==> src/rtl/branch_predictor_if.sv <==
// Bus bundle between the fetch/execute pipeline and the branch predictor.
interface branch_predictor_if;
    logic [31:0] pc_f_i;
    logic        pred_taken_f_o;
    logic [31:0] pred_target_f_o;
    logic        instr_valid_e_i;
    logic        update_en_e_i;
    logic [31:0] pc_e_i;
    logic        pc_src_res_e_i;
    logic [31:0] target_e_i;
    logic        pred_taken_e_i;
    logic [31:0] pred_target_e_i;
    logic        mispredict_e_o;
    logic [31:0] branch_cnt_o;
    logic [31:0] mispred_cnt_o;

    // Pipeline side: drives fetch PC and resolved E-stage outcomes.
    modport master (
        output pc_f_i, instr_valid_e_i, update_en_e_i, pc_e_i, pc_src_res_e_i,
               target_e_i, pred_taken_e_i, pred_target_e_i,
        input  pred_taken_f_o, pred_target_f_o, mispredict_e_o, branch_cnt_o,
               mispred_cnt_o
    );

    // Predictor side.
    modport slave (
        input  pc_f_i, instr_valid_e_i, update_en_e_i, pc_e_i, pc_src_res_e_i,
               target_e_i, pred_taken_e_i, pred_target_e_i,
        output pred_taken_f_o, pred_target_f_o, mispredict_e_o, branch_cnt_o,
               mispred_cnt_o
    );
endinterface

==> src/rtl/branch_predictor.sv <==
// Fetch-stage BTB with 2-bit saturating direction counters, E-stage update,
// mispredict detection and saturating performance counters.
module branch_predictor #(
    parameter int unsigned ENTRIES = 32,
    parameter int unsigned TAG_W   = 8
) (
    input logic                clk_i,
    input logic                rst_n_i,
    branch_predictor_if.slave  bp
);
    localparam int unsigned INDEX_W = $clog2(ENTRIES);
    localparam int unsigned TAG_LO  = INDEX_W + 2;
    localparam int unsigned TAG_HI  = INDEX_W + TAG_W + 1;

    logic              valid_q  [ENTRIES];
    logic [TAG_W-1:0]  tag_q    [ENTRIES];
    logic [1:0]        ctr_q    [ENTRIES];
    logic [31:0]       target_q [ENTRIES];

    logic [31:0]       branch_cnt_q;
    logic [31:0]       mispred_cnt_q;

    logic [INDEX_W-1:0] idx_f;
    logic [INDEX_W-1:0] idx_e;
    logic [TAG_W-1:0]   tag_f;
    logic [TAG_W-1:0]   tag_e;
    logic               hit_f;
    logic               hit_e;
    logic               mispredict_c;

    logic               set_valid;
    logic               clr_valid;
    logic               wr_tag;
    logic               wr_target;
    logic               wr_ctr;
    logic [1:0]         ctr_nxt;

    logic               unused_pc_bits;

    assign idx_f = bp.pc_f_i[INDEX_W+1:2];
    assign tag_f = bp.pc_f_i[TAG_HI:TAG_LO];
    assign idx_e = bp.pc_e_i[INDEX_W+1:2];
    assign tag_e = bp.pc_e_i[TAG_HI:TAG_LO];

    assign unused_pc_bits = ^{bp.pc_f_i[31:TAG_HI+1], bp.pc_f_i[1:0],
                              bp.pc_e_i[31:TAG_HI+1], bp.pc_e_i[1:0]};

    // Fetch lookup: combinational, sees pre-update contents.
    assign hit_f              = valid_q[idx_f] && (tag_q[idx_f] == tag_f);
    assign hit_e              = valid_q[idx_e] && (tag_q[idx_e] == tag_e);
    assign bp.pred_taken_f_o  = hit_f && ctr_q[idx_f][1];
    assign bp.pred_target_f_o = hit_f ? target_q[idx_f] : 32'd0;

    // Mispredict: direction error, taken-target error, or alias hit on a non-branch.
    always_comb begin
        mispredict_c = 1'b0;
        if (bp.instr_valid_e_i) begin
            if (bp.update_en_e_i) begin
                mispredict_c = (bp.pred_taken_e_i != bp.pc_src_res_e_i) ||
                               (bp.pred_taken_e_i && bp.pc_src_res_e_i &&
                                (bp.pred_target_e_i != bp.target_e_i));
            end else begin
                mispredict_c = bp.pred_taken_e_i;
            end
        end
    end
    assign bp.mispredict_e_o = mispredict_c;

    // Table update decode for the E-stage instruction.
    always_comb begin
        set_valid = 1'b0;
        clr_valid = 1'b0;
        wr_tag    = 1'b0;
        wr_target = 1'b0;
        wr_ctr    = 1'b0;
        ctr_nxt   = ctr_q[idx_e];
        if (bp.instr_valid_e_i) begin
            if (bp.update_en_e_i) begin
                if (hit_e) begin
                    wr_ctr    = 1'b1;
                    wr_target = bp.pc_src_res_e_i;
                    if (bp.pc_src_res_e_i) begin
                        ctr_nxt = (ctr_q[idx_e] == 2'b11) ? 2'b11 : ctr_q[idx_e] + 2'd1;
                    end else begin
                        ctr_nxt = (ctr_q[idx_e] == 2'b00) ? 2'b00 : ctr_q[idx_e] - 2'd1;
                    end
                end else if (bp.pc_src_res_e_i) begin
                    set_valid = 1'b1;
                    wr_tag    = 1'b1;
                    wr_target = 1'b1;
                    wr_ctr    = 1'b1;
                    ctr_nxt   = 2'b10;
                end
            end else if (bp.pred_taken_e_i) begin
                clr_valid = 1'b1;
            end
        end
    end

    // Valid bits and direction counters: cleared to weakly-not-taken on reset.
    always_ff @(posedge clk_i) begin
        if (!rst_n_i) begin
            for (int i = 0; i < int'(ENTRIES); i++) begin
                valid_q[i] <= 1'b0;
                ctr_q[i]   <= 2'b01;
            end
        end else begin
            if (set_valid) begin
                valid_q[idx_e] <= 1'b1;
            end else if (clr_valid) begin
                valid_q[idx_e] <= 1'b0;
            end
            if (wr_ctr) begin
                ctr_q[idx_e] <= ctr_nxt;
            end
        end
    end

    // Tags and targets: no reset value, but writes are blocked during reset.
    always_ff @(posedge clk_i) begin
        if (rst_n_i) begin
            if (wr_tag) begin
                tag_q[idx_e] <= tag_e;
            end
            if (wr_target) begin
                target_q[idx_e] <= bp.target_e_i;
            end
        end
    end

    // Saturating performance counters.
    always_ff @(posedge clk_i) begin
        if (!rst_n_i) begin
            branch_cnt_q  <= 32'd0;
            mispred_cnt_q <= 32'd0;
        end else begin
            if (bp.instr_valid_e_i && bp.update_en_e_i && (branch_cnt_q != 32'hFFFF_FFFF)) begin
                branch_cnt_q <= branch_cnt_q + 32'd1;
            end
            if (mispredict_c && (mispred_cnt_q != 32'hFFFF_FFFF)) begin
                mispred_cnt_q <= mispred_cnt_q + 32'd1;
            end
        end
    end

    assign bp.branch_cnt_o  = branch_cnt_q;
    assign bp.mispred_cnt_o = mispred_cnt_q;
endmodule

==> src/flat_wrapper.sv <==
// flat-port wrapper written by rule: the top's interface ports become plain ports
module branch_predictor_flat 
#(
    parameter int unsigned ENTRIES = 32,
    parameter int unsigned TAG_W   = 8
)
  (clk_i, rst_n_i, bp_pc_f_i, bp_instr_valid_e_i, bp_update_en_e_i, bp_pc_e_i, bp_pc_src_res_e_i, bp_target_e_i, bp_pred_taken_e_i, bp_pred_target_e_i, bp_pred_taken_f_o, bp_pred_target_f_o, bp_mispredict_e_o, bp_branch_cnt_o, bp_mispred_cnt_o);
  branch_predictor_if bp_i ();
  input logic clk_i;
  input logic rst_n_i;
  input wire logic [$bits(bp_i.pc_f_i)-1:0] bp_pc_f_i;
  input wire logic [$bits(bp_i.instr_valid_e_i)-1:0] bp_instr_valid_e_i;
  input wire logic [$bits(bp_i.update_en_e_i)-1:0] bp_update_en_e_i;
  input wire logic [$bits(bp_i.pc_e_i)-1:0] bp_pc_e_i;
  input wire logic [$bits(bp_i.pc_src_res_e_i)-1:0] bp_pc_src_res_e_i;
  input wire logic [$bits(bp_i.target_e_i)-1:0] bp_target_e_i;
  input wire logic [$bits(bp_i.pred_taken_e_i)-1:0] bp_pred_taken_e_i;
  input wire logic [$bits(bp_i.pred_target_e_i)-1:0] bp_pred_target_e_i;
  output wire logic [$bits(bp_i.pred_taken_f_o)-1:0] bp_pred_taken_f_o;
  output wire logic [$bits(bp_i.pred_target_f_o)-1:0] bp_pred_target_f_o;
  output wire logic [$bits(bp_i.mispredict_e_o)-1:0] bp_mispredict_e_o;
  output wire logic [$bits(bp_i.branch_cnt_o)-1:0] bp_branch_cnt_o;
  output wire logic [$bits(bp_i.mispred_cnt_o)-1:0] bp_mispred_cnt_o;
  assign bp_i.pc_f_i = bp_pc_f_i;
  assign bp_i.instr_valid_e_i = bp_instr_valid_e_i;
  assign bp_i.update_en_e_i = bp_update_en_e_i;
  assign bp_i.pc_e_i = bp_pc_e_i;
  assign bp_i.pc_src_res_e_i = bp_pc_src_res_e_i;
  assign bp_i.target_e_i = bp_target_e_i;
  assign bp_i.pred_taken_e_i = bp_pred_taken_e_i;
  assign bp_i.pred_target_e_i = bp_pred_target_e_i;
  assign bp_pred_taken_f_o = bp_i.pred_taken_f_o;
  assign bp_pred_target_f_o = bp_i.pred_target_f_o;
  assign bp_mispredict_e_o = bp_i.mispredict_e_o;
  assign bp_branch_cnt_o = bp_i.branch_cnt_o;
  assign bp_mispred_cnt_o = bp_i.mispred_cnt_o;
  branch_predictor #(.ENTRIES(ENTRIES), .TAG_W(TAG_W)) u_core (.clk_i(clk_i), .rst_n_i(rst_n_i), .bp(bp_i));
endmodule
==> config.mk <==
export PLATFORM = ihp-sg13g2
export DESIGN_NAME = branch_predictor_flat
export DESIGN_NICKNAME = d
export VERILOG_FILES = /design/src/rtl/branch_predictor_if.sv /design/src/rtl/branch_predictor.sv /design/src/flat_wrapper.sv
export SDC_FILE = /design/constraint.sdc
export NUM_CORES = 2
export LEC_CHECK = 0
export BUFFER_PORTS_ARGS = -buffer_cell sg13g2_buf_2
export CAP_MARGIN = 20
export CORE_ASPECT_RATIO = 0.5
export CORE_UTILIZATION = 31
export DETAILED_ROUTE_END_ITERATION = 12
export PLACE_DENSITY = 0.53
export SYNTH_ARGS = -nofsm -noshare
export SYNTH_HDL_FRONTEND = slang
export SYNTH_SLANG_ARGS = --single-unit
==> constraint.sdc <==
create_clock -name clk_i -period 2.3 [get_ports clk_i]
set_input_delay 0.23 -clock clk_i [delete_from_list [all_inputs] [get_ports clk_i]]
set_output_delay 0.23 -clock clk_i [all_outputs]
set_load 0.05 [all_outputs]
; Word level (Yosys, flattened, before mapping)
; Memory sizes are Yosys's and may differ from the RTL's.
; Index checks and enable logic that the tools add are counted.
[totals]
wordCells = 74
out_inout_bits = 98
mem_count = 4
input_bits = 134
ram_bits = 1376
register_bits = 64
[memory_table]
columns = name, depth, width, rd, rd_clocked_by_memory_dff, write_ports, line_no
row1 = u_core.target_q, 32, 32, 1, 0, 1, branch_predictor.sv:18  ; logic [31:0] target_q [ENTRIES];
row2 = u_core.tag_q, 32, 8, 2, 0, 1, branch_predictor.sv:16  ; logic [TAG_W-1:0] tag_q [ENTRIES];
row3 = u_core.ctr_q, 32, 2, 2, 0, 32, branch_predictor.sv:17  ; logic [1:0] ctr_q [ENTRIES];
row4 = u_core.valid_q, 32, 1, 2, 0, 32, branch_predictor.sv:15  ; logic valid_q [ENTRIES];
[op_classes]
n_reduce_logical = 12
n_eq_ne = 7
add_sub_neg = 4
n_mux = 44
bitwise = 1
[ops]
columns = operator, n
row1 = "adder 32 x 1 -> 32 bit, second input constant", 2
row2 = "!= test 32 bit, second input constant", 2
row3 = 2-to-1 mux 1 bit, 33
row4 = 2-to-1 mux 32 bit, 1
row5 = != test 32 bit, 1
row6 = == test 8 bit, 2
row7 = 2-to-1 mux 2 bit, 8
row8 = 2-to-1 mux 5 bit, 2
row9 = logical AND 1 bit, 8
row10 = "adder 2 x 1 -> 2 bit, second input constant", 1
row11 = "== test 2 bit, second input constant", 1
row12 = logical NOT 2 bit, 1
row13 = OR reduction 2 bit, 1
row14 = "subtractor 2 x 1 -> 2 bit, second input constant", 1
row15 = logical OR 1 bit, 1
row16 = != test 1 bit, 1
row17 = OR 1 bit, 1
row18 = OR reduction 1 bit, 1

; Depth between registers and ports, before layout
; An unclocked memory read counts as a cell.
[depth]
ltp_word = 12
depth_mapped = 17
depth_no_buf = 10

; Worst setup path before layout
; Ideal clock, no wire load.
[synth_timing]
path_kind = input to output
startpoint = input port bp_pc_f_i[2]
endpoint = output port bp_pred_target_f_o[10]
t_required_ps = 2070
path_stages = 12
arrival_ps = 2127
slack_ps = -57
cell_sequence = buf_1 buf_4 buf_2 mux4_1 mux4_1 mux2_1 xor2_1 nor4_1 nand4_1 buf_2 buf_2 nor2_1
[synth_between]
elab_chain_len = 4
word_cells_on_any_way = 6
cone_classes = eq/ne (1) / mux (1) / reduce/logical (1) / memory (3)
[synth_lines]
columns = item, line_no
row1 = from (decl), flat_wrapper.sv:11  ; input wire logic [$bits(bp_i.pc_f_i)-1:0] bp_pc_f_i;
row2 = memory (32 x 8 bit), -
row3 = == test 8 bit, branch_predictor.sv:49  ; assign hit_f = valid_q[idx_f] && (tag_q[idx_f] == tag_f);
row4 = logical AND 1 bit, branch_predictor.sv:49
row5 = 2-to-1 mux 32 bit (*), branch_predictor.sv:52  ; assign bp.pred_target_f_o = hit_f ? target_q[idx_f] : 32'd0;
row6 = to (decl), flat_wrapper.sv:20  ; output wire logic [$bits(bp_i.pred_target_f_o)-1:0] bp_pred_target_f_o;
; Every way passes the cells marked *; elsewhere a longest branch is shown, timed or not.

; Worst setup path after layout
[layout_timing]
startpoint = input port bp_pc_f_i[4]
endpoint = output port bp_pred_target_f_o[14]
; Same word-level chain as after synthesis.

==> impl_metrics.tcl <==
set metrics [dict create \
    outcome "finished, violations left" \
    violations "negative setup slack" \
    grt_max_degree 9 \
    min_period_ps 2760 \
    cap_viol_max_count 0 \
    r2r_start "u_core.tag_q[15][0]" \
    power_switching_mw 10.0 \
    cts.path.max_buffers 4 \
    netlist_instances 4981 \
    whs_ps 125 \
    synth.yosys.seq_area_share_pct 54.0 \
    overflow 0 \
    nets 7465 \
    final_core_util_pct 38.8 \
    initial_core_util_pct 31.1 \
    ios 232 \
    drive_above_1_share_pct 15.7 \
    numPortBuffers 193 \
    ir_worst_vdd_v 0.00804 \
    postLayoutCellArea_mm2 0.163 \
    min_path_type "input port to flip-flop" \
    relSlewSlack_pct 80.0 \
    metal2_usage_pct 17.6 \
    cts.htree.levels 5 \
    instances_no_fill 7343 \
    hold_depth 2 \
    fin_tns_setup_ps -52440 \
    metal4_usage_pct 0.0363 \
    reg2reg_setup_slack_ps -80 \
    seq_power_share_pct 57.4 \
    comb_power_share_pct 6.0 \
    setup_viol 385 \
    cp.arrival_ps 2530 \
    hpwlAfterDp_um 231000 \
    rows 121 \
    grt-busiest-layer "Metal2" \
    fin_ws_ps -456 \
    placed_area_mm2 0.149 \
    p_per_area_mw_per_mm2 381 \
    cts_root_buffer "buf_16" \
    worstMarginPinSlew_ps 500 \
    worstSkewPairLatency_ps 410 \
    synth_top_cell_by_area "dfrbpq_1" \
    skew_ps 10.3 \
    synth.top_cell.area_share_pct 54.0 \
    drc 0 \
    finalMaxSlewViolations 0 \
    rsz0062_at_grt "true" \
    swShare_pct 16.1 \
    vias_per_cell 5.98 \
    cp-endpoint "bp_pred_target_f_o[14]" \
    gr-usage-all-layers_pct 8.10 \
    rr_endpoint "u_core.tag_q[30][2]" \
    intPower_mw 52.1 \
    crit_required_ps 2070 \
    crit_fanout 8 \
    grt_pass1_vias 48800 \
    cts_buffers 221 \
    gp_congestion 0.447 \
    end_kind "primary output" \
    synth_common_cells "mux2_1, dfrbpq_1, mux4_1" \
    path_clk_slew_ps 20 \
    dpl.cell_count 7045 \
    multi_input_area_mm2 0.0541 \
    drv_fanout 0 \
    crit_type "input port to primary output" \
    cts_tree "built" \
    fp.dieW_um 953 \
    grt_pass1_wl_um 428000 \
    timing.fmax_ghz 0.363 \
    tap_cells 0 \
    avgSynthCellArea_um2 26.2 \
    drt_wl_total_um 306000 \
    synthDistinctLibCells 36 \
    yosysWarningCount 1 \
    min_period_over_period_pct 120 \
    finalHoldViolations 0 \
    drtPass1Iterations 5 \
    area_growth_pct 24.7 \
    power_frac_clock_pct 36.6 \
    vias 43900 \
    ant_nets 0 \
    fillers 24700 \
    drtIter0Drc 1761 \
    regArea_mm2 0.0706 \
    critPathLaunch "bp_pc_f_i[4]" \
    cts_sinks 1440 \
    synth_ff_type "dfrbpq_1" \
    worstSetupStartpointType "input port" \
    synth_seq_cells 1440 \
    r2r.worst_path.cells 17 \
    ys_top_cells_by_area "dfrbpq_1, mux2_1, mux4_1" \
    antenna_found_initial 1 \
    synthesis.area_mm2 0.131 \
    power_leakage_nw 17300 \
    gr-usage-metal3_pct 14.9 \
    routedWlPerCell_um 41.6 \
    yosysMostFrequentCell "mux2_1" \
    core_region_area_mm2 0.420 \
    die_area_mm2 0.471 \
    die_y_um 494 \
]
-- critical path: stages --
cell and delay, ps:
buf_2 150, buf_8 130, buf_8 100, buf_1 200, buf_8 170, buf_8 110
buf_1 330, mux4_1 340, mux4_1 200, nor2b_1 80, a21oi_1 260, nor2_2 100
buf_8 110
-- worst min-delay path by stage --
stage	start	endpoint	slack, ps
detailed placement	u_core.bp.mispred_cnt_o[31]	u_core.bp.mispred_cnt_o[31]	290
floorplan	u_core.ctr_q[27][1]	u_core.ctr_q[27][1]	270
global placement	u_core.ctr_q[27][1]	u_core.ctr_q[27][1]	290
finish	bp_target_e_i[25]	u_core.target_q[7][25]	130
CTS	bp_target_e_i[14]	u_core.target_q[19][14]	5
global route	bp_target_e_i[25]	u_core.target_q[6][25]	7
-- what timing repair did --
action                                  4_1_cts  5_1_grt
endpoints found under the setup margin      386      396
pin swaps                                    47       97
hold buffers                                 23        0
resized for setup                           179      171
endpoints found under the hold margin        71        0
setup buffers                                15       31
-- metrics by stage --
stage,power [mW],setup slack [ps]
after CTS,62.2,-700
after global routing,63.6,-801
after detailed placement,39.6,-822
after global placement,39.6,-713
after floorplan,38.5,-57.4
final,62.2,-456
-- placed cells by master, fill, tap and decap left out, types with 42 or more instances in the layout --
cell type and instances:
mux2_1 1465, tiehi 1440, dfrbpq_1 1424, buf_1 589, mux4_1 437, buf_2 299
buf_16 296, buf_8 248, nand3_1 151, nor2_1 119, nand2_1 101, buf_4 81
xor2_1 63, nand4_1 58, nor3_2 52, a21oi_1 51, nand2_2 49, xnor2_1 46
nor4_2 42
-- state kept, by name (all words and copies together) (netlist names) --
| signal | flops |
|---|---|
| u_core.ctr_q | 64 |
| u_core.target_q | 1024 |
| u_core.tag_q | 256 |
| u_core.valid_q | 32 |
| u_core.bp.branch_cnt_o | 32 |
| u_core.bp.mispred_cnt_o | 32 |
-- power by group through the flow --
stage / registers, mW / logic [mW] / clock network (mW)
final: 35.7 / 3.74 / 22.7
after floorplan: 35.8 / 2.72 / 0
after CTS: 35.7 / 3.67 / 22.9
after detailed placement: 36.0 / 3.60 / 0
after global routing: 35.8 / 4.02 / 23.8
after global placement: 36.0 / 3.59 / 0
-- metal layers --
metal   share of wire (%)  wire length (um)
Metal5              0.022                68
Metal4               0.81              2480
Metal3                 50            152000
Metal2                 49            151000
-- kinds of logic (layout without fill, tap and decap cells) --
kind of cell    count (synthesis)  count (layout)  synth area share (%)
flops                        1440            1440                  54.0
other cells                     1            1442               0.00555
compound gates                124             124                 0.903
mux                          1902            1902                  33.1
buf+inv                       623            1544                  5.18
xor+xnor                      109             109                  1.21
simple gates                  782             782                  5.67
-- layout make-up --
type | instances | share of cell area (%)
diodes | 2 | 0.00668
multi-input cells | 2917 | 33.2
inverters | 8 | 0.0267
flip-flops and latches | 1440 | 43.3
clock buffers | 233 | 6.48
repair buffers | 1303 | 10.6
tie cells | 1440 | 6.41
(Power assumes the default switching activity.)
